==> src/rtl/uart_param_if.sv <==
// uart_param_if: host-side bundle for uart_param (TX valid/ready, RX FIFO
// show-ahead port, error pulses and busy flags). The host takes the master
// modport and the UART takes the slave modport.
interface uart_param_if #(
    parameter int unsigned DATA_BITS = 8
);
    logic                 tx_valid;
    logic [DATA_BITS-1:0] tx_data;
    logic                 tx_ready;
    logic                 rx_valid;
    logic [DATA_BITS-1:0] rx_data;
    logic                 rx_ready;
    logic                 rx_frame_err;
    logic                 rx_parity_err;
    logic                 rx_overrun;
    logic                 busy_tx;
    logic                 busy_rx;

    modport master (
        output tx_valid, tx_data, rx_ready,
        input  tx_ready, rx_valid, rx_data, rx_frame_err, rx_parity_err,
               rx_overrun, busy_tx, busy_rx
    );

    modport slave (
        input  tx_valid, tx_data, rx_ready,
        output tx_ready, rx_valid, rx_data, rx_frame_err, rx_parity_err,
               rx_overrun, busy_tx, busy_rx
    );
endinterface

==> src/rtl/uart_param.sv <==
// uart_param: parametrised full-duplex UART with valid/ready TX, mid-bit
// sampling RX with framing-error detection and an RX FIFO with overrun pulse.
// Define UART_PARITY_EN to add an even parity bit after the data bits on both
// directions; without it there is no parity state and rx_parity_err stays 0.
module uart_param #(
    parameter int unsigned CLKS_PER_BIT  = 434,
    parameter int unsigned DATA_BITS     = 8,
    parameter int unsigned STOP_BITS     = 1,
    parameter int unsigned RX_FIFO_DEPTH = 4
) (
    input  logic        clk,
    input  logic        nRst,
    uart_param_if.slave host,
    output logic        tx_out,
    input  logic        rx_in
);
    localparam int unsigned CNT_W = $clog2(CLKS_PER_BIT);
    localparam int unsigned BIT_W = $clog2(DATA_BITS);
    localparam int unsigned IDX_W = $clog2(RX_FIFO_DEPTH);
    localparam logic [CNT_W-1:0] CNT_LAST  = CNT_W'(CLKS_PER_BIT - 1);
    localparam logic [CNT_W-1:0] CNT_HALF  = CNT_W'(CLKS_PER_BIT / 2 - 1);
    localparam logic [BIT_W-1:0] DATA_LAST = BIT_W'(DATA_BITS - 1);
    localparam logic [BIT_W-1:0] STOP_LAST = BIT_W'(STOP_BITS - 1);

    // ---------------- TX ----------------
    typedef enum logic [2:0] {
        TX_IDLE, TX_START, TX_DATA,
`ifdef UART_PARITY_EN
        TX_PARITY,
`endif
        TX_STOP
    } tx_state_e;

    tx_state_e            tx_state_q, tx_state_d;
    logic [CNT_W-1:0]     tx_cnt_q, tx_cnt_d;
    logic [BIT_W-1:0]     tx_bit_q, tx_bit_d;
    logic [DATA_BITS-1:0] tx_shift_q, tx_shift_d;
    logic                 tx_out_q, tx_out_d;
    logic                 tx_par_q, tx_par_d;
    logic                 tx_cnt_last;

    assign tx_cnt_last   = (tx_cnt_q == CNT_LAST);
    assign tx_out        = tx_out_q;
    assign host.tx_ready = (tx_state_q == TX_IDLE);
    assign host.busy_tx  = (tx_state_q != TX_IDLE);

    // TX next state: each state holds tx_out for one bit period
    always_comb begin
        tx_state_d = tx_state_q;
        tx_cnt_d   = tx_cnt_q;
        tx_bit_d   = tx_bit_q;
        tx_shift_d = tx_shift_q;
        tx_out_d   = tx_out_q;
        tx_par_d   = tx_par_q;
        case (tx_state_q)
            TX_IDLE: begin
                if (host.tx_valid) begin
                    tx_state_d = TX_START;
                    tx_shift_d = host.tx_data;
                    tx_par_d   = ^host.tx_data;
                    tx_cnt_d   = '0;
                    tx_bit_d   = '0;
                    tx_out_d   = 1'b0;
                end
            end
            TX_START: begin
                if (tx_cnt_last) begin
                    tx_state_d = TX_DATA;
                    tx_cnt_d   = '0;
                    tx_out_d   = tx_shift_q[0];
                end else begin
                    tx_cnt_d = tx_cnt_q + 1'b1;
                end
            end
            TX_DATA: begin
                if (tx_cnt_last) begin
                    tx_cnt_d = '0;
                    if (tx_bit_q == DATA_LAST) begin
                        tx_bit_d = '0;
`ifdef UART_PARITY_EN
                        tx_state_d = TX_PARITY;
                        tx_out_d   = tx_par_q;
`else
                        tx_state_d = TX_STOP;
                        tx_out_d   = 1'b1;
`endif
                    end else begin
                        tx_bit_d   = tx_bit_q + 1'b1;
                        tx_shift_d = tx_shift_q >> 1;
                        tx_out_d   = tx_shift_q[1];
                    end
                end else begin
                    tx_cnt_d = tx_cnt_q + 1'b1;
                end
            end
`ifdef UART_PARITY_EN
            TX_PARITY: begin
                if (tx_cnt_last) begin
                    tx_state_d = TX_STOP;
                    tx_cnt_d   = '0;
                    tx_out_d   = 1'b1;
                end else begin
                    tx_cnt_d = tx_cnt_q + 1'b1;
                end
            end
`endif
            TX_STOP: begin
                if (tx_cnt_last) begin
                    tx_cnt_d = '0;
                    if (tx_bit_q == STOP_LAST) begin
                        tx_state_d = TX_IDLE;
                        tx_bit_d   = '0;
                    end else begin
                        tx_bit_d = tx_bit_q + 1'b1;
                    end
                end else begin
                    tx_cnt_d = tx_cnt_q + 1'b1;
                end
            end
            default: tx_state_d = TX_IDLE;
        endcase
    end

    // TX registers; reset drives the line idle high at once
    always_ff @(posedge clk or negedge nRst) begin
        if (!nRst) begin
            tx_state_q <= TX_IDLE;
            tx_cnt_q   <= '0;
            tx_bit_q   <= '0;
            tx_shift_q <= '0;
            tx_out_q   <= 1'b1;
            tx_par_q   <= 1'b0;
        end else begin
            tx_state_q <= tx_state_d;
            tx_cnt_q   <= tx_cnt_d;
            tx_bit_q   <= tx_bit_d;
            tx_shift_q <= tx_shift_d;
            tx_out_q   <= tx_out_d;
            tx_par_q   <= tx_par_d;
        end
    end

    // ---------------- RX ----------------
    typedef enum logic [2:0] {
        RX_IDLE, RX_START, RX_DATA,
`ifdef UART_PARITY_EN
        RX_PARITY,
`endif
        RX_STOP, RX_BREAK
    } rx_state_e;

    rx_state_e            rx_state_q, rx_state_d;
    logic [1:0]           sync_q;
    logic                 rx_s;
    logic [CNT_W-1:0]     rx_cnt_q, rx_cnt_d;
    logic [BIT_W-1:0]     rx_bit_q, rx_bit_d;
    logic [DATA_BITS-1:0] rx_shift_q, rx_shift_d;
    logic                 rx_par_q, rx_par_d;
    logic                 rx_par_bad;
    logic                 ferr_q, ferr_d;
    logic                 perr_q, perr_d;
    logic                 rx_push;
    logic                 rx_cnt_last;

    assign rx_s          = sync_q[1];
    assign rx_cnt_last   = (rx_cnt_q == CNT_LAST);
`ifdef UART_PARITY_EN
    assign rx_par_bad    = (^rx_shift_q) ^ rx_par_q;
`else
    assign rx_par_bad    = 1'b0;
`endif
    assign host.busy_rx       = (rx_state_q != RX_IDLE);
    assign host.rx_frame_err  = ferr_q;
    assign host.rx_parity_err = perr_q;

    // RX next state: start validated at half bit, then one sample per bit period
    always_comb begin
        rx_state_d = rx_state_q;
        rx_cnt_d   = rx_cnt_q;
        rx_bit_d   = rx_bit_q;
        rx_shift_d = rx_shift_q;
        rx_par_d   = rx_par_q;
        ferr_d     = 1'b0;
        perr_d     = 1'b0;
        rx_push    = 1'b0;
        case (rx_state_q)
            RX_IDLE: begin
                if (!rx_s) begin
                    rx_state_d = RX_START;
                    rx_cnt_d   = '0;
                end
            end
            RX_START: begin
                if (rx_cnt_q == CNT_HALF) begin
                    rx_cnt_d = '0;
                    rx_bit_d = '0;
                    rx_state_d = rx_s ? RX_IDLE : RX_DATA;
                end else begin
                    rx_cnt_d = rx_cnt_q + 1'b1;
                end
            end
            RX_DATA: begin
                if (rx_cnt_last) begin
                    rx_cnt_d   = '0;
                    rx_shift_d = {rx_s, rx_shift_q[DATA_BITS-1:1]};
                    if (rx_bit_q == DATA_LAST) begin
                        rx_bit_d = '0;
`ifdef UART_PARITY_EN
                        rx_state_d = RX_PARITY;
`else
                        rx_state_d = RX_STOP;
`endif
                    end else begin
                        rx_bit_d = rx_bit_q + 1'b1;
                    end
                end else begin
                    rx_cnt_d = rx_cnt_q + 1'b1;
                end
            end
`ifdef UART_PARITY_EN
            RX_PARITY: begin
                if (rx_cnt_last) begin
                    rx_cnt_d   = '0;
                    rx_par_d   = rx_s;
                    rx_state_d = RX_STOP;
                end else begin
                    rx_cnt_d = rx_cnt_q + 1'b1;
                end
            end
`endif
            RX_STOP: begin
                if (rx_cnt_last) begin
                    rx_cnt_d = '0;
                    perr_d   = rx_par_bad;
                    ferr_d   = !rx_s;
                    if (!rx_s) begin
                        rx_state_d = RX_BREAK;
                    end else begin
                        rx_state_d = RX_IDLE;
                        rx_push    = !rx_par_bad;
                    end
                end else begin
                    rx_cnt_d = rx_cnt_q + 1'b1;
                end
            end
            RX_BREAK: begin
                if (rx_s) rx_state_d = RX_IDLE;
            end
            default: rx_state_d = RX_IDLE;
        endcase
    end

    // RX registers and two-flop synchroniser (idle high)
    always_ff @(posedge clk or negedge nRst) begin
        if (!nRst) begin
            sync_q     <= '1;
            rx_state_q <= RX_IDLE;
            rx_cnt_q   <= '0;
            rx_bit_q   <= '0;
            rx_shift_q <= '0;
            rx_par_q   <= 1'b0;
            ferr_q     <= 1'b0;
            perr_q     <= 1'b0;
        end else begin
            sync_q     <= {sync_q[0], rx_in};
            rx_state_q <= rx_state_d;
            rx_cnt_q   <= rx_cnt_d;
            rx_bit_q   <= rx_bit_d;
            rx_shift_q <= rx_shift_d;
            rx_par_q   <= rx_par_d;
            ferr_q     <= ferr_d;
            perr_q     <= perr_d;
        end
    end

    // ---------------- RX FIFO ----------------
    logic [DATA_BITS-1:0] mem_q [RX_FIFO_DEPTH];
    logic [IDX_W:0]       wr_q, rd_q;
    logic                 empty, full, pop, push_ok, ovr_q;

    assign empty   = (wr_q == rd_q);
    assign full    = (wr_q[IDX_W] != rd_q[IDX_W]) && (wr_q[IDX_W-1:0] == rd_q[IDX_W-1:0]);
    assign pop     = !empty && host.rx_ready;
    // a pop frees the head slot on the same edge, so a full FIFO still accepts
    assign push_ok = rx_push && (!full || pop);

    assign host.rx_valid   = !empty;
    assign host.rx_data    = empty ? '0 : mem_q[rd_q[IDX_W-1:0]];
    assign host.rx_overrun = ovr_q;

    // FIFO pointers and overrun pulse
    always_ff @(posedge clk or negedge nRst) begin
        if (!nRst) begin
            wr_q  <= '0;
            rd_q  <= '0;
            ovr_q <= 1'b0;
        end else begin
            ovr_q <= rx_push && full && !pop;
            if (push_ok) wr_q <= wr_q + 1'b1;
            if (pop)     rd_q <= rd_q + 1'b1;
        end
    end

    // FIFO storage; output is masked to zero while empty
    always_ff @(posedge clk) begin
        if (push_ok) mem_q[wr_q[IDX_W-1:0]] <= rx_shift_q;
    end
endmodule

==> src/flat_wrapper.sv <==
// flat-port wrapper written by rule: the top's interface ports become plain ports
module uart_param_flat 
#(
    parameter int unsigned CLKS_PER_BIT  = 434,
    parameter int unsigned DATA_BITS     = 8,
    parameter int unsigned STOP_BITS     = 1,
    parameter int unsigned RX_FIFO_DEPTH = 4
)
  (clk, nRst, tx_out, rx_in, host_tx_valid, host_tx_data, host_rx_ready, host_tx_ready, host_rx_valid, host_rx_data, host_rx_frame_err, host_rx_parity_err, host_rx_overrun, host_busy_tx, host_busy_rx);
  uart_param_if #(.DATA_BITS(DATA_BITS)) host_i ();
  input  logic clk;
  input  logic nRst;
  output logic tx_out;
  input  logic rx_in;
  input wire logic [$bits(host_i.tx_valid)-1:0] host_tx_valid;
  input wire logic [$bits(host_i.tx_data)-1:0] host_tx_data;
  input wire logic [$bits(host_i.rx_ready)-1:0] host_rx_ready;
  output wire logic [$bits(host_i.tx_ready)-1:0] host_tx_ready;
  output wire logic [$bits(host_i.rx_valid)-1:0] host_rx_valid;
  output wire logic [$bits(host_i.rx_data)-1:0] host_rx_data;
  output wire logic [$bits(host_i.rx_frame_err)-1:0] host_rx_frame_err;
  output wire logic [$bits(host_i.rx_parity_err)-1:0] host_rx_parity_err;
  output wire logic [$bits(host_i.rx_overrun)-1:0] host_rx_overrun;
  output wire logic [$bits(host_i.busy_tx)-1:0] host_busy_tx;
  output wire logic [$bits(host_i.busy_rx)-1:0] host_busy_rx;
  assign host_i.tx_valid = host_tx_valid;
  assign host_i.tx_data = host_tx_data;
  assign host_i.rx_ready = host_rx_ready;
  assign host_tx_ready = host_i.tx_ready;
  assign host_rx_valid = host_i.rx_valid;
  assign host_rx_data = host_i.rx_data;
  assign host_rx_frame_err = host_i.rx_frame_err;
  assign host_rx_parity_err = host_i.rx_parity_err;
  assign host_rx_overrun = host_i.rx_overrun;
  assign host_busy_tx = host_i.busy_tx;
  assign host_busy_rx = host_i.busy_rx;
  uart_param #(.CLKS_PER_BIT(CLKS_PER_BIT), .DATA_BITS(DATA_BITS), .STOP_BITS(STOP_BITS), .RX_FIFO_DEPTH(RX_FIFO_DEPTH)) u_core (.clk(clk), .nRst(nRst), .host(host_i), .tx_out(tx_out), .rx_in(rx_in));
endmodule
==> config.mk <==
export PLATFORM = asap7
export DESIGN_NAME = uart_param_flat
export DESIGN_NICKNAME = d
export VERILOG_FILES = /design/src/rtl/uart_param_if.sv /design/src/rtl/uart_param.sv /design/src/flat_wrapper.sv
export SDC_FILE = /design/constraint.sdc
export NUM_CORES = 1
export LEC_CHECK = 0
export ABC_AREA = 0
export BUFFER_PORTS_ARGS = -buffer_cell BUFx2_ASAP7_75t_R
export CAP_MARGIN = 20
export CORE_MARGIN = 2
export CORE_UTILIZATION = 55
export CORNER = TC
export DETAILED_ROUTE_END_ITERATION = 7
export GPL_TIMING_DRIVEN = 0
export PLACE_DENSITY = 0.78
export SETUP_SLACK_MARGIN = 2.0
export SLEW_MARGIN = 25
export SYNTH_ARGS = -nofsm -noshare
export SYNTH_HDL_FRONTEND = slang
export SYNTH_SLANG_ARGS = --single-unit
==> constraint.sdc <==
# times in ps, capacitances in fF
create_clock -name clk -period 680 [get_ports clk]
set_clock_uncertainty 15 [all_clocks]
set_input_delay 34 -clock clk [delete_from_list [all_inputs] [get_ports clk]]
set_output_delay 34 -clock clk [all_outputs]
set_load 1 [all_outputs]
; ---- Word level (Yosys, flattened, before mapping)
; Memory sizes are Yosys's and may differ from the RTL's.
; Cells that the tools add are included.
[op_classes]
add_sub_neg = 6
eq_ne = 28
muxes = 50
reduce_logical = 32
[ops]
columns = operator, n
row1 = 3-bit two-way mux, 21
row2 = 9-bit two-way mux, 5
row3 = 8-bit two-way mux, 4
row4 = 9-bit one-hot mux with 3 select lines, 1
row5 = 2-bit by 1-bit inequality test with 1-bit output (second input constant), 10
row6 = 9-bit by 1-bit adder with 9-bit output (second input constant), 2
row7 = 9-bit == test (second input constant), 2
row8 = 9-bit one-hot mux with 2 select lines, 1
row9 = 8-bit one-hot mux with 2 select lines, 1
row10 = 3-bit one-hot mux with 5 select lines, 1
row11 = 3-bit nonzero test, 5
row12 = 3-bit by 1-bit adder with 3-bit output (second input constant), 4
row13 = 3-bit by 2-bit == test with 1-bit output (second input constant), 4
row14 = 3-bit one-hot mux with 4 select lines, 1
row15 = 4-bit AND reduction, 3
row16 = 6-bit AND reduction, 2
row17 = 1-bit two-way mux, 11
row18 = 3-bit == test (second input constant), 3
row19 = 9-bit by 8-bit == test with 1-bit output (second input constant), 1
row20 = 3-bit logical NOT, 3
row21 = 3-bit one-hot mux with 3 select lines, 1
row22 = 3-bit by 1-bit == test with 1-bit output (second input constant), 2
row23 = 2-bit inequality test (second input constant), 3
row24 = 3-bit one-hot mux with 2 select lines, 1
row25 = 13 further kinds, 24
[totals]
regBits = 57
mem_bits_rw = 32
out_inout_bits = 16
elab_cells = 131
n_memories = 1
[memory_table]
columns = name, words, word_bits, read_ports, rd_ports_with_merged_regs, wr, line
row1 = u_core.mem_q, 4, 8, 1, 0, 1, uart_param.sv:277  ; logic [DATA_BITS-1:0] mem_q [RX_FIFO_DEPTH];

; ---- Logic depth before layout (Yosys ltp)
; Gate-level depths: netlist of run 1.
[depth]
ltp_word = 7
ltp_mapped = 7
mapped_depth_nobuf = 6

; ---- Worst setup path before layout of run 1
; Ideal clock, no wire load.
[synth_path]
path_type = reg-to-reg
from = register u_core.rx_state_q[2]
to = register u_core.wr_q[2]
setup_time_ps = 18.9
arrival_ps = 267.9
path_slack_ps = 378.2
stages_incl_launch_ff = 6
period_less_slack_ps = 301.8
path_cell_list = DFFASRHQNx1 -> INVx1 -> OR5x1 -> OR5x1 -> BUFx6f -> XOR2x2
[synth_via]
elab_chain_len = 3
[synth_lines]
columns = element, line
row1 = from (decl), uart_param.sv:152  ; rx_state_e rx_state_q, rx_state_d;
row2 = from (signal assigned), uart_param.sv:266  ; rx_state_q <= rx_state_d;
row3 = 3-bit by 2-bit == test with 1-bit output, uart_param.sv:186  ; case (rx_state_q)
row4 = 1-bit two-way mux, uart_param.sv:186
row5 = 1-bit logical AND, uart_param.sv:285  ; assign push_ok = rx_push && (!full || pop);
row6 = to (signal assigned), uart_param.sv:299  ; if (push_ok) wr_q <= wr_q + 1'b1;
row7 = to (decl), uart_param.sv:278  ; logic [IDX_W:0] wr_q, rd_q;
; Every way passes these cells.
; A chain may end at the register's enable or synchronous reset.

; ---- Worst setup path in the final report of run 1
[layout_path]
from = register u_core.rd_q[1]
to = output host_rx_data[3]
[layout_via]
elab_chain_len = 2
word_cells_on_any_way = 3
[layout_lines]
columns = element, line
row1 = from (decl), uart_param.sv:278
row2 = from (signal assigned), uart_param.sv:300  ; if (pop) rd_q <= rd_q + 1'b1;
row3 = memory 4 x 8 bit or 3-bit == test (tied branches), --
row4 = 8-bit two-way mux *, uart_param.sv:288  ; assign host.rx_data = empty ? '0 : mem_q[rd_q[IDX_W-1:0]];
row5 = to (decl), flat_wrapper.sv:20  ; output wire logic [$bits(host_i.rx_data)-1:0] host_rx_data;
; Every way passes the cells marked *; elsewhere a longest branch is shown, timed or not.

==> flow_summary_export.csv, run 1 <==
group,metric,value,unit
run_status,outcome,"finished clean",
placed_design,port_buffers,26,
worst_setup_path,crit_type,"register to output port",
detailed_routing,wl_m4,79,um
grt,grt_util_m2,14.0,%
grt,busiest_layer,"M2",
worst_hold_path,worstHoldStart,"host_tx_valid",
worst_hold_path,hold_end,"u_core.tx_cnt_q[2]",
detailed_routing,wl_m3,636,um
sta,final.setup.tns,0,ps
worst_setup_path,cp_max_fo,10,
finish,num_antenna_cells,0,
finish,fill_cells,669,
finish,regArea,30.6,um2
logic_synthesis,synth_cells,519,
power_and_ir_drop,ir_drop,0.00175,V
power_and_ir_drop,power,0.388,mW
grt,grt_max_degree,25,
worst_setup_path,cp-end-kind,"output port",
grt,gr-usage-m4,1.58,%
sta,slew_headroom,72.3,%
detailed_routing,drt_iter0_drc,217,
worst_setup_path,worst-r2r-setup-slack,350,ps
finish,final_cells,721,
worst_setup_path,cp.arrival,300,ps
detailed_routing,m2_length,484,um
sta,fin_crit,349,ps
finish,finalNetCount,647,
detailed_routing,route.detailed.drc,0,
worst_setup_path,worstReg2RegStart,"u_core.rx_state_q[2]",
clocking,cts_tree,"built",
placed_design,hpwlAfterDp,921,um
power_and_ir_drop,p_leak,71.4,nW
logic_synthesis,seq_area_frac_synth,42.4,%
run,max_cap_violations,0,
clocking,cts_root_buf,"BUFx4",
worst_setup_path,critPathRequiredTime,631,ps
finish,drive_gt1_share,34.4,%
detailed_routing,antenna_left,0,
clocking,clkLatencyLatePin,66,ps
worst_setup_path,r2r_end,"u_core.wr_q[2]",
placed_design,place_inst,684,
worst_setup_path,cp-start-kind,"register",
logic_synthesis,ys.flop_type,"DFFASRHQNx1",
clocking,cts_buffers,9,
finish,multi_input_area,36.4,um2
sta,setup_viol,0,
sta,tightest_slew,88.6,ps
clocking,cts.path.max_buffers,2,
worst_setup_path,reg2reg_depth,5,
detailed_routing,drt_first_pass_iters,4,
grt,grt_use_total,6.39,%
worst_hold_path,holdCritPathClass,"input port to register",
sta,hold_viol,0,
clocking,postCtsSetupRepairBufs,0,
die,io-pin-count,29,
die,core_area,126,um2
detailed_routing,dr_total_vias,4923,
die,initial_core_util,57.2,%
sta,finalMaxSlewViolations,0,
detailed_routing,wl_per_cell,1.72,um
logic_synthesis,ys_warn_count,1,
logic_synthesis,syn_area,72.1,um2
die,fp.dieW,15.5,um
sta,timing.final.crit_share,51.3,%
sta,fmax,2870,MHz
clocking,numClockSinks,88,
detailed_routing,viasPerCell,6.83,
finish,area_growth,15.1,%
die,die_height,15.5,um
grt,grt_pass1_vias,4574,
grt,grt_pass1_wl,2080,um
die,row_count,41,
die,floorplan.die_area,239,um2
grt,overflow,0,
clocking,cts_htree_levels,3,
logic_synthesis,ys_ff_latch,88,
detailed_routing,routed_wl,1240,um
placed_design,gp_congestion,0.552,
power_and_ir_drop,powerDensity,4670,nW/um2
worst_hold_path,hold_depth,4,
logic_synthesis,synthArstFlopShare,63.6,%
sta,holdWs,5.41,ps
sta,rsz0062_at_grt,"false",
logic_synthesis,syn-mean-instance-area,0.139,um2
clocking,clkTransAtPathRegs,28,ps
grt,m3_usage,13.2,%
logic_synthesis,ys_types,39,
==> registers in the layout, summed over array words and instances, names as in the netlist <==
name,cells
u_core.tx_bit_q,3
u_core.tx_state_q,2
u_core.tx_shift_q,8
u_core.rx_bit_q,3
u_core.mem_q,32
u_core.rd_q,3
u_core.sync_q,2
u_core.host.rx_overrun,1
u_core.host.rx_frame_err,1
u_core.rx_shift_q,8
u_core.tx_cnt_q,9
u_core.tx_out,1
u_core.wr_q,3
u_core.rx_state_q,3
u_core.rx_cnt_q,9
==> final cells by class <==
type,count,area share [%]
Multi-Input combinational cell,343,43.9
Inverter,52,2.76
Sequential cell,88,36.8
Buffer,34,3.30
Clock buffer,11,1.88
Tie cell,57,3.00
Tap cell,82,2.88
Clock inverter,5,0.527
Timing Repair Buffer,49,4.90
==> synthesized netlist by cell type (2+ instances only) <==
cell type | instances | share of area, %
DFFASRHQNx1 | 56 | 29
INVx1 | 51 | 3.1
AOI21x1 | 46 | 7.4
NAND2x1 | 41 | 5.0
AND2x2 | 37 | 4.5
DFFHQNx1 | 32 | 13
AND3x1 | 29 | 3.5
BUFx2 | 28 | 2.8
OR3x1 | 25 | 3.0
OA211x2 | 24 | 3.9
OA21x2 | 19 | 2.7
AO21x1 | 17 | 2.1
NOR2x1 | 15 | 1.8
AND4x1 | 14 | 2.0
OR2x2 | 9 | 1.1
XNOR2x2 | 9 | 2.0
AND2x4 | 8 | 1.6
OAI21x1 | 8 | 1.3
OR4x1 | 7 | 0.99
OR5x1 | 7 | 1.1
XOR2x2 | 6 | 1.3
AOI211x1 | 4 | 0.97
BUFx3 | 3 | 0.36
BUFx6f | 3 | 0.61
AND5x1 | 2 | 0.32
AND5x2 | 2 | 0.81
AO221x1 | 2 | 0.40
NAND2x2 | 2 | 0.40
NOR3x1 | 2 | 0.44
OR5x2 | 2 | 0.36
==> cells in the final DEF (no fill, tap or decap), types with 4 or more instances in the layout <==
cell type and instances:
BUFx2 75, DFFASRHQNx1 56, TIEHIx1 56, INVx1 51, AOI21x1 46, NAND2x1 41
AND2x2 37, DFFHQNx1 32, AND3x1 29, OR3x1 25, OA211x2 24, OA21x2 19
AO21x1 17, NOR2x1 15, AND4x1 14, OR2x2 9, XNOR2x2 9, BUFx4 9
OAI21x1 8, AND2x4 8, OR5x1 7, OR4x1 7, XOR2x2 6, AOI211x1 4
==> metal layers <==
layer	vias to the layer above	part of all wire (%)
M1	1948	-
M2	2732	39
M3	212	51
M4	31	6.4
M5	0	2.9
M6	0	0
M7	-	0
==> metrics by stage <==
stage	util (%)	worst slack (ps)	cell area, um2
after floorplan	-	378	74.5
after global placement	62.5	355	78.8
after detailed placement	63.0	353	79.4
after CTS	65.6	328	82.8
after global routing	65.8	318	83.0
final	65.8	331	83.0
==> worst max-delay path by stage <==
stage | startpoint | to | depth (start not counted)
after floorplan | u_core.rx_state_q[2] | u_core.wr_q[2] | 5
after global placement | u_core.rx_state_q[2] | u_core.mem_q[0][4] | 5
after detailed placement | u_core.rx_state_q[2] | u_core.mem_q[0][7] | 5
after CTS | u_core.rd_q[1] | host_rx_data[3] | 5
after global routing | u_core.rd_q[1] | host_rx_data[3] | 5
final | u_core.rd_q[1] | host_rx_data[3] | 5
==> kinds of logic after synthesis <==
family | count (synthesis) | share of synthesized area (%)
buffers and inverters | 86 | 6.98
AOI/OAI and AO/OA | 126 | 20.2
xor gates and xnor gates | 15 | 3.34
other | 2 | 0.121
and+or+nand+nor | 202 | 27.0
DFF | 88 | 42.4
==> where the power goes <==
group / leakage, nW / switching, mW / internal (mW)
sequential: 15.9 / 0.0128 / 0.141
combinational: 52.9 / 0.0583 / 0.0708
clock: 2.61 / 0.0562 / 0.0484
==> what timing repair did <==
item                                   4_1_cts  5_1_grt
endpoints found under the hold margin       68        7
gates resized for setup                      0        0
hold buffers                                18        3
==> worst max-delay path: stages, from the launching register on <==
cell         delay (ps)
DFFASRHQNx1          73
BUFx2                38
INVx1                30
OA211x2              48
OA21x2               24
BUFx2                19
(Power assumes the default switching activity.)
==> run 2, diff against run 1 <==
Settings changed: ABC_AREA 0 to 1.
Clock period 680 ps to 360 ps, I/O delays scaled along.
==> run 2 against run 1 <==
Effect of this change:
- non-clock buffer count decreased by 1
- worst setup slack got worse by 310 ps
- total power increased by 42%
- synthesized cell count up 17%
- sequential share of layout area fell by 3.8 points
- synthesized area up 12%
- critical path type unchanged
- largest cell class unchanged
- largest power group unchanged
==> flow_summary_export.csv, run 2 <==
group,metric,value,unit
run,max_cap_violations,0,
sta,finalMaxSlewViolations,0,
detailed_routing,dr_total_vias,5346,
finish,largest_reg_flops,32,
logic_synthesis,syn-mean-instance-area,0.133,um2
worst_hold_path,holdCritPathClass,"input port to register",
logic_synthesis,synth_cells,608,
worst_hold_path,hold_depth,6,
grt,overflow,0,
finish,finalNetCount,749,
logic_synthesis,synthArstFlopShare,63.6,%
clocking,cts.path.max_buffers,2,
finish,final_cell_mix,"105 x INVx1, 90 x NOR2x1, 66 x BUFx2",
die,floorplan.die_area,260,um2
logic_synthesis,ys_warn_count,1,
clocking,clkTransAtPathRegs,26,ps
power_and_ir_drop,ir_drop,0.00208,V
worst_setup_path,crit_type,"register to output port",
detailed_routing,wl_m4,95,um
logic_synthesis,yosys.area.top_type,"DFFASRHQNx1",
logic_synthesis,synth_commonest_cells,"106 x INVx1, 90 x NOR2x1, 57 x OAI21x1",
worst_setup_path,cp.arrival,311,ps
finish,area_growth,14.2,%
power_and_ir_drop,power_frac_seq,42.5,%
clocking,numClockSinks,88,
sta,hold_viol,0,
sta,fin_crit,344,ps
finish,drive_gt1_share,26.2,%
clocking,cts_tree,"built",
worst_setup_path,cp-end-kind,"output port",
worst_setup_path,critPathRequiredTime,327,ps
sta,tightest_slew,126,ps
detailed_routing,viasPerCell,6.45,
logic_synthesis,syn_area,80.9,um2
power_and_ir_drop,power,0.551,mW
sta,slew_headroom,60.7,%
sta,final.setup.tns,0,ps
detailed_routing,drt_first_pass_iters,4,
sta,fmax,2910,MHz
worst_setup_path,cp_top_family,"flip-flops",
power_and_ir_drop,power_frac_comb,28.0,%
die,die_height,16.1,um
sta,setup_viol,0,
power_and_ir_drop,clkPwrFrac,29.5,%
logic_synthesis,synth_most_common_cell,"INVx1",
die,io-pin-count,29,
die,initial_core_util,56.6,%
clocking,cts_root_buf,"BUFx4",
worst_setup_path,cpPeakStageDelay,76,ps
clocking,clkLatencyLatePin,65,ps
placed_design,hpwlAfterDp,1060,um
clocking,cts_buffers,9,
worst_setup_path,crit_top_cell,"BUFx2",
power_and_ir_drop,powerDensity,5970,nW/um2
detailed_routing,m2_length,513,um
detailed_routing,antenna_left,0,
detailed_routing,routed_wl,1380,um
clocking,cts_htree_levels,3,
finish,final_common_cell,"INVx1",
power_and_ir_drop,p_int,0.371,mW
worst_setup_path,cp_num_buf_inv,2,
placed_design,gp_congestion,0.548,
logic_synthesis,ys.flop_type,"DFFASRHQNx1",
grt,grt_max_degree,24,
worst_setup_path,cp.depth,5,
worst_setup_path,worst-r2r-setup-slack,32,ps
power_and_ir_drop,netSwitchingFraction,32.6,%
logic_synthesis,synthTopCellsByArea,"DFFASRHQNx1 26%, DFFHQNx1 12%, NOR2x1 9.7%",
sta,rsz0062_at_grt,"false",
die,row_count,44,
logic_synthesis,seq_area_frac_synth,37.8,%
run_status,outcome,"finished clean",
logic_synthesis,ys_ff_latch,88,
grt,busiest_layer,"M2",
worst_setup_path,cp_slowest_cell,"DFFASRHQNx1",
detailed_routing,wl_per_cell,1.67,um
detailed_routing,route.detailed.drc,0,
logic_synthesis,yosysTopAreaCellShare,26.2,%
logic_synthesis,ys_types,35,
worst_setup_path,cp-start-kind,"register",
worst_setup_path,reg2reg_depth,7,
grt,m3_usage,14.4,%
power_and_ir_drop,p_leak,78.2,nW
grt,grt_util_m2,14.5,%
placed_design,port_buffers,27,
power_and_ir_drop,p_sw,0.180,mW
grt,gr-usage-m4,1.47,%
detailed_routing,drt_iter0_drc,87,
grt,grt_pass1_wl,2340,um
finish,num_antenna_cells,0,
worst_setup_path,cp_cell_sequence,"BUFx2 -> NOR2x1 -> AO22x1 -> OA21x2 -> BUFx2",
sta,timing.final.crit_share,95.4,%
die,core_area,143,um2
grt,grt_pass1_vias,5129,
grt,grt_use_total,6.73,%
detailed_routing,wl_m3,734,um
die,fp.dieW,16.1,um
worst_setup_path,cp_max_fo,10,
[run 2: metrics by stage]
stage	instance area [um2]	setup slack, ps	util, %	hold WS (ps)	instances
2_1_floorplan	83.3	54.9	-	-23.7	663
3_5_place_dp	88.4	29.8	61.8	8.52	780
4_1_cts	92.2	3.79	64.5	4.34	827
3_3_place_gp	87.9	33.5	61.4	8.50	778
5_1_grt	92.4	3.33	64.6	3.80	829
6_report	92.4	16.5	64.6	7.96	829
[run 2: path summary, 6_finish.rpt]
| kind | startpoint | endpoint |
|---|---|---|
| worst min register to register | u_core.sync_q[0] | u_core.sync_q[1] |
| max in group asynchronous | nRst | u_core.sync_q[0] |
| min in group asynchronous | nRst | u_core.rx_cnt_q[8] |
| worst min-delay path | host_tx_data[7] | u_core.tx_shift_q[7] |
| worst max-delay path | u_core.rd_q[1] | host_rx_data[1] |
| worst max register to register | u_core.rx_cnt_q[1] | u_core.wr_q[1] |
[run 2: repair_timing]
item / 4_1_cts / 5_1_grt
setup buffers: 0 / 2
hold buffers: 31 / 0
resized for setup: 0 / 1
endpoints found under the setup margin: 0 / 8
endpoints found under the hold margin: 78 / 0
[run 2: cell type report]
| type | count | area [um2] |
|---|---|---|
| multi-input combinational | 387 | 43.3 |
| tap | 88 | 2.57 |
| sequential | 88 | 30.6 |
| clock buffer | 13 | 1.28 |
| fill | 762 | 50.7 |
| timing repair buffer | 62 | 4.96 |
| clock inverter | 3 | 0.248 |
| buffer | 20 | 2.04 |
| inverter | 111 | 4.97 |
| tie | 57 | 2.49 |
[run 2: cell families after synthesis]
family / synth area share [%]
compound gates: 21.3
xor+xnor: 3.37
buf+inv: 8.65
flops: 37.8
other cells: 0.108
simple gates: 28.8
[run 2: worst min-delay path, delay by kind of cell]
family / cells / cell delay [ps]
simple gates: 3 / 39
buf+inv: 3 / 49
[run 2: power groups by stage]
stage               logic, mW  clock network (mW)  registers, mW
floorplan               0.109                   0          0.243
global placement        0.138                   0          0.244
detailed placement      0.142                   0          0.244
CTS                     0.148               0.166          0.236
global route            0.163               0.175          0.235
finish                  0.154               0.163          0.235
[run 2: layer usage]
layer  up-vias  part of all wire, %
M1        2110                    -
M2        2958                   37
M3         243                   53
M4          35                  6.9
M5           0                  2.8
M6           0                    0
M7           -                    0
==> run 3, diff against run 2 <==
Settings changed: ABC_AREA 1 to 0.
==> run 3 against run 2 <==
Effect of this change:
- wire length shrank 8.9%
- sequential cell count is the same
- register-to-register slack hardly changed
- first-iteration DRC count grew to 2.8 times the previous value
- worst setup slack improved by 11 ps
- utilization increased by 1.8 points
- sequential share of layout area rose by 3.4 points
- maximum frequency up 3.3%
- via count is 6.9% lower
- final cell count fell by 12%
- critical path type unchanged
- critical endpoint is now host_rx_data[3]
- highest routed layer unchanged
==> flow_summary_export.csv, run 3 (synthesis results as in run 1) <==
group,metric,value,unit
sta,fin_crit,332,ps
finish,area_growth,16.2,%
power_and_ir_drop,netSwitchingFraction,32.7,%
power_and_ir_drop,p_sw,0.240,mW
worst_setup_path,r2r_end,"u_core.wr_q[2]",
worst_setup_path,critPathRequiredTime,327,ps
grt,grt_max_degree,25,
die,io-pin-count,29,
worst_setup_path,cp_max_fo,10,
finish,finalNetCount,658,
placed_design,port_buffers,26,
detailed_routing,route.detailed.drc,0,
sta,tightest_slew,88.3,ps
clocking,cts-hold-fix-buffers,32,
detailed_routing,routed_wl,1260,um
sta,finalMaxSlewViolations,0,
placed_design,gp_congestion,0.552,
detailed_routing,m2_length,488,um
detailed_routing,dr_total_vias,4975,
power_and_ir_drop,powerDensity,8780,nW/um2
finish,final_common_cell,"BUFx2",
worst_setup_path,cp-end-kind,"output port",
sta,timing.final.crit_share,92.4,%
worst_setup_path,reg2reg_depth,5,
detailed_routing,wl_per_cell,1.72,um
power_and_ir_drop,p_int,0.495,mW
sta,hold_viol,0,
clocking,clkTransAtPathRegs,28,ps
worst_setup_path,cp.arrival,299,ps
detailed_routing,antenna_left,0,
detailed_routing,wl_m4,84,um
power_and_ir_drop,clkPwrFrac,26.8,%
clocking,cts_root_buf,"BUFx4",
die,initial_core_util,57.2,%
clocking,postCtsSetupRepairBufs,0,
die,floorplan.die_area,239,um2
detailed_routing,drt_iter0_drc,240,
sta,slew_headroom,72.4,%
finish,fill_cells,661,
clocking,clkLatencyLatePin,66,ps
sta,rsz0062_at_grt,"false",
power_and_ir_drop,ir_drop,0.00330,V
worst_setup_path,worstReg2RegStart,"u_core.rx_state_q[2]",
power_and_ir_drop,power,0.735,mW
power_and_ir_drop,power_frac_comb,33.6,%
finish,largest_reg_flops,32,
finish,num_antenna_cells,0,
die,fp.dieW,15.5,um
grt,grt_use_total,6.49,%
run_status,outcome,"finished clean",
worst_hold_path,holdCritPathClass,"input port to register",
worst_setup_path,worst-r2r-setup-slack,30,ps
finish,drive_gt1_share,35.5,%
run,max_cap_violations,0,
die,core_area,126,um2
worst_setup_path,crit_type,"register to output port",
clocking,cts_resized,0,
finish,final_cell_mix,"86 x BUFx2, 56 x DFFASRHQNx1, 56 x TIEHIx1",
die,row_count,41,
clocking,cts.path.max_buffers,2,
clocking,cts_buffers,9,
power_and_ir_drop,p_leak,72.2,nW
sta,setup_viol,0,
detailed_routing,wl_m3,642,um
grt,overflow,0,
worst_setup_path,crit_path_end,"host_rx_data[3]",
die,die_height,15.5,um
detailed_routing,viasPerCell,6.80,
sta,final.setup.tns,0,ps
grt,grt_pass1_wl,2120,um
worst_setup_path,cp-start-kind,"register",
clocking,cts_tree,"built",
worst_setup_path,crit_start,"u_core.rd_q[1]",
grt,grt_pass1_vias,4670,
sta,fmax,3010,MHz
power_and_ir_drop,power_frac_seq,39.6,%
clocking,cts_htree_levels,3,
clocking,numClockSinks,88,
placed_design,hpwlAfterDp,921,um
detailed_routing,drt_first_pass_iters,4,
[run 3: cell types whose count changed in the layout (fill, tap and decap cells not counted), moves of 14 or more]
| cell | change |
|---|---|
| AND3x1 | +21 |
| AND2x2 | +22 |
| NOR2x1 | -75 |
| AND4x1 | +14 |
| OA211x2 | +24 |
| INVx1 | -54 |
| NOR3x1 | -20 |
| OAI21x1 | -49 |
| BUFx2 | +20 |
| OR3x1 | +22 |
[run 3: cell type report]
| type | count | area, um2 | area share (%) |
|---|---|---|---|
| Tie cell | 57 | 2.49 | 2.98 |
| Timing Repair Buffer | 60 | 4.87 | 5.81 |
| Sequential cell | 88 | 30.6 | 36.5 |
| Inverter | 52 | 2.29 | 2.73 |
| Clock inverter | 5 | 0.437 | 0.522 |
| Clock buffer | 11 | 1.56 | 1.86 |
| Multi-Input combinational cell | 343 | 36.4 | 43.5 |
| Buffer | 34 | 2.74 | 3.27 |
| Tap cell | 82 | 2.39 | 2.85 |
[run 3: worst max-delay path: stages, from the launching register on]
cell         delay [ps]
DFFASRHQNx1          73
BUFx2                38
INVx1                30
OA211x2              48
OA21x2               24
BUFx2                19
[run 3: worst min-delay path by stage]
stage	startpoint	end	cells after the start
after floorplan	nRst	u_core.sync_q[0]	0
after global placement	rx_in	u_core.sync_q[0]	1
after detailed placement	rx_in	u_core.sync_q[0]	1
after CTS	host_tx_data[4]	u_core.tx_shift_q[4]	5
after global routing	host_tx_data[4]	u_core.tx_shift_q[4]	5
final	host_tx_data[4]	u_core.tx_shift_q[4]	5
[run 3: power groups by stage]
stage                     clock network (mW)  registers [mW]  logic (mW)
after floorplan                            0           0.296       0.193
after global placement                     0           0.300       0.236
after detailed placement                   0           0.300       0.242
after CTS                              0.200           0.291       0.249
after global routing                   0.209           0.293       0.260
final                                  0.197           0.291       0.247
[run 3: through the flow]
step                      hold slack, ps  setup slack, ps  std cells  utilization (%)  instance area (um2)
final                               3.26             27.5        732             66.4                 83.8
after global routing               0.375             14.1        732             66.4                 83.8
after CTS                          0.437             24.3        732             66.4                 83.8
after detailed placement            8.52             33.1        684             63.0                 79.4
after global placement              8.53             35.0        682             62.5                 78.8
after floorplan                    -23.7             58.2        574                -                 74.5
[run 3: per-layer routing]
layer,global-route usage (%),up-vias,part of all wire (%)
M7,0,-,0
M6,0,0,0
M5,2.43,0,3.5
M4,1.58,42,6.7
M3,13.4,224,51
M2,14.2,2739,39
M1,-,1970,-
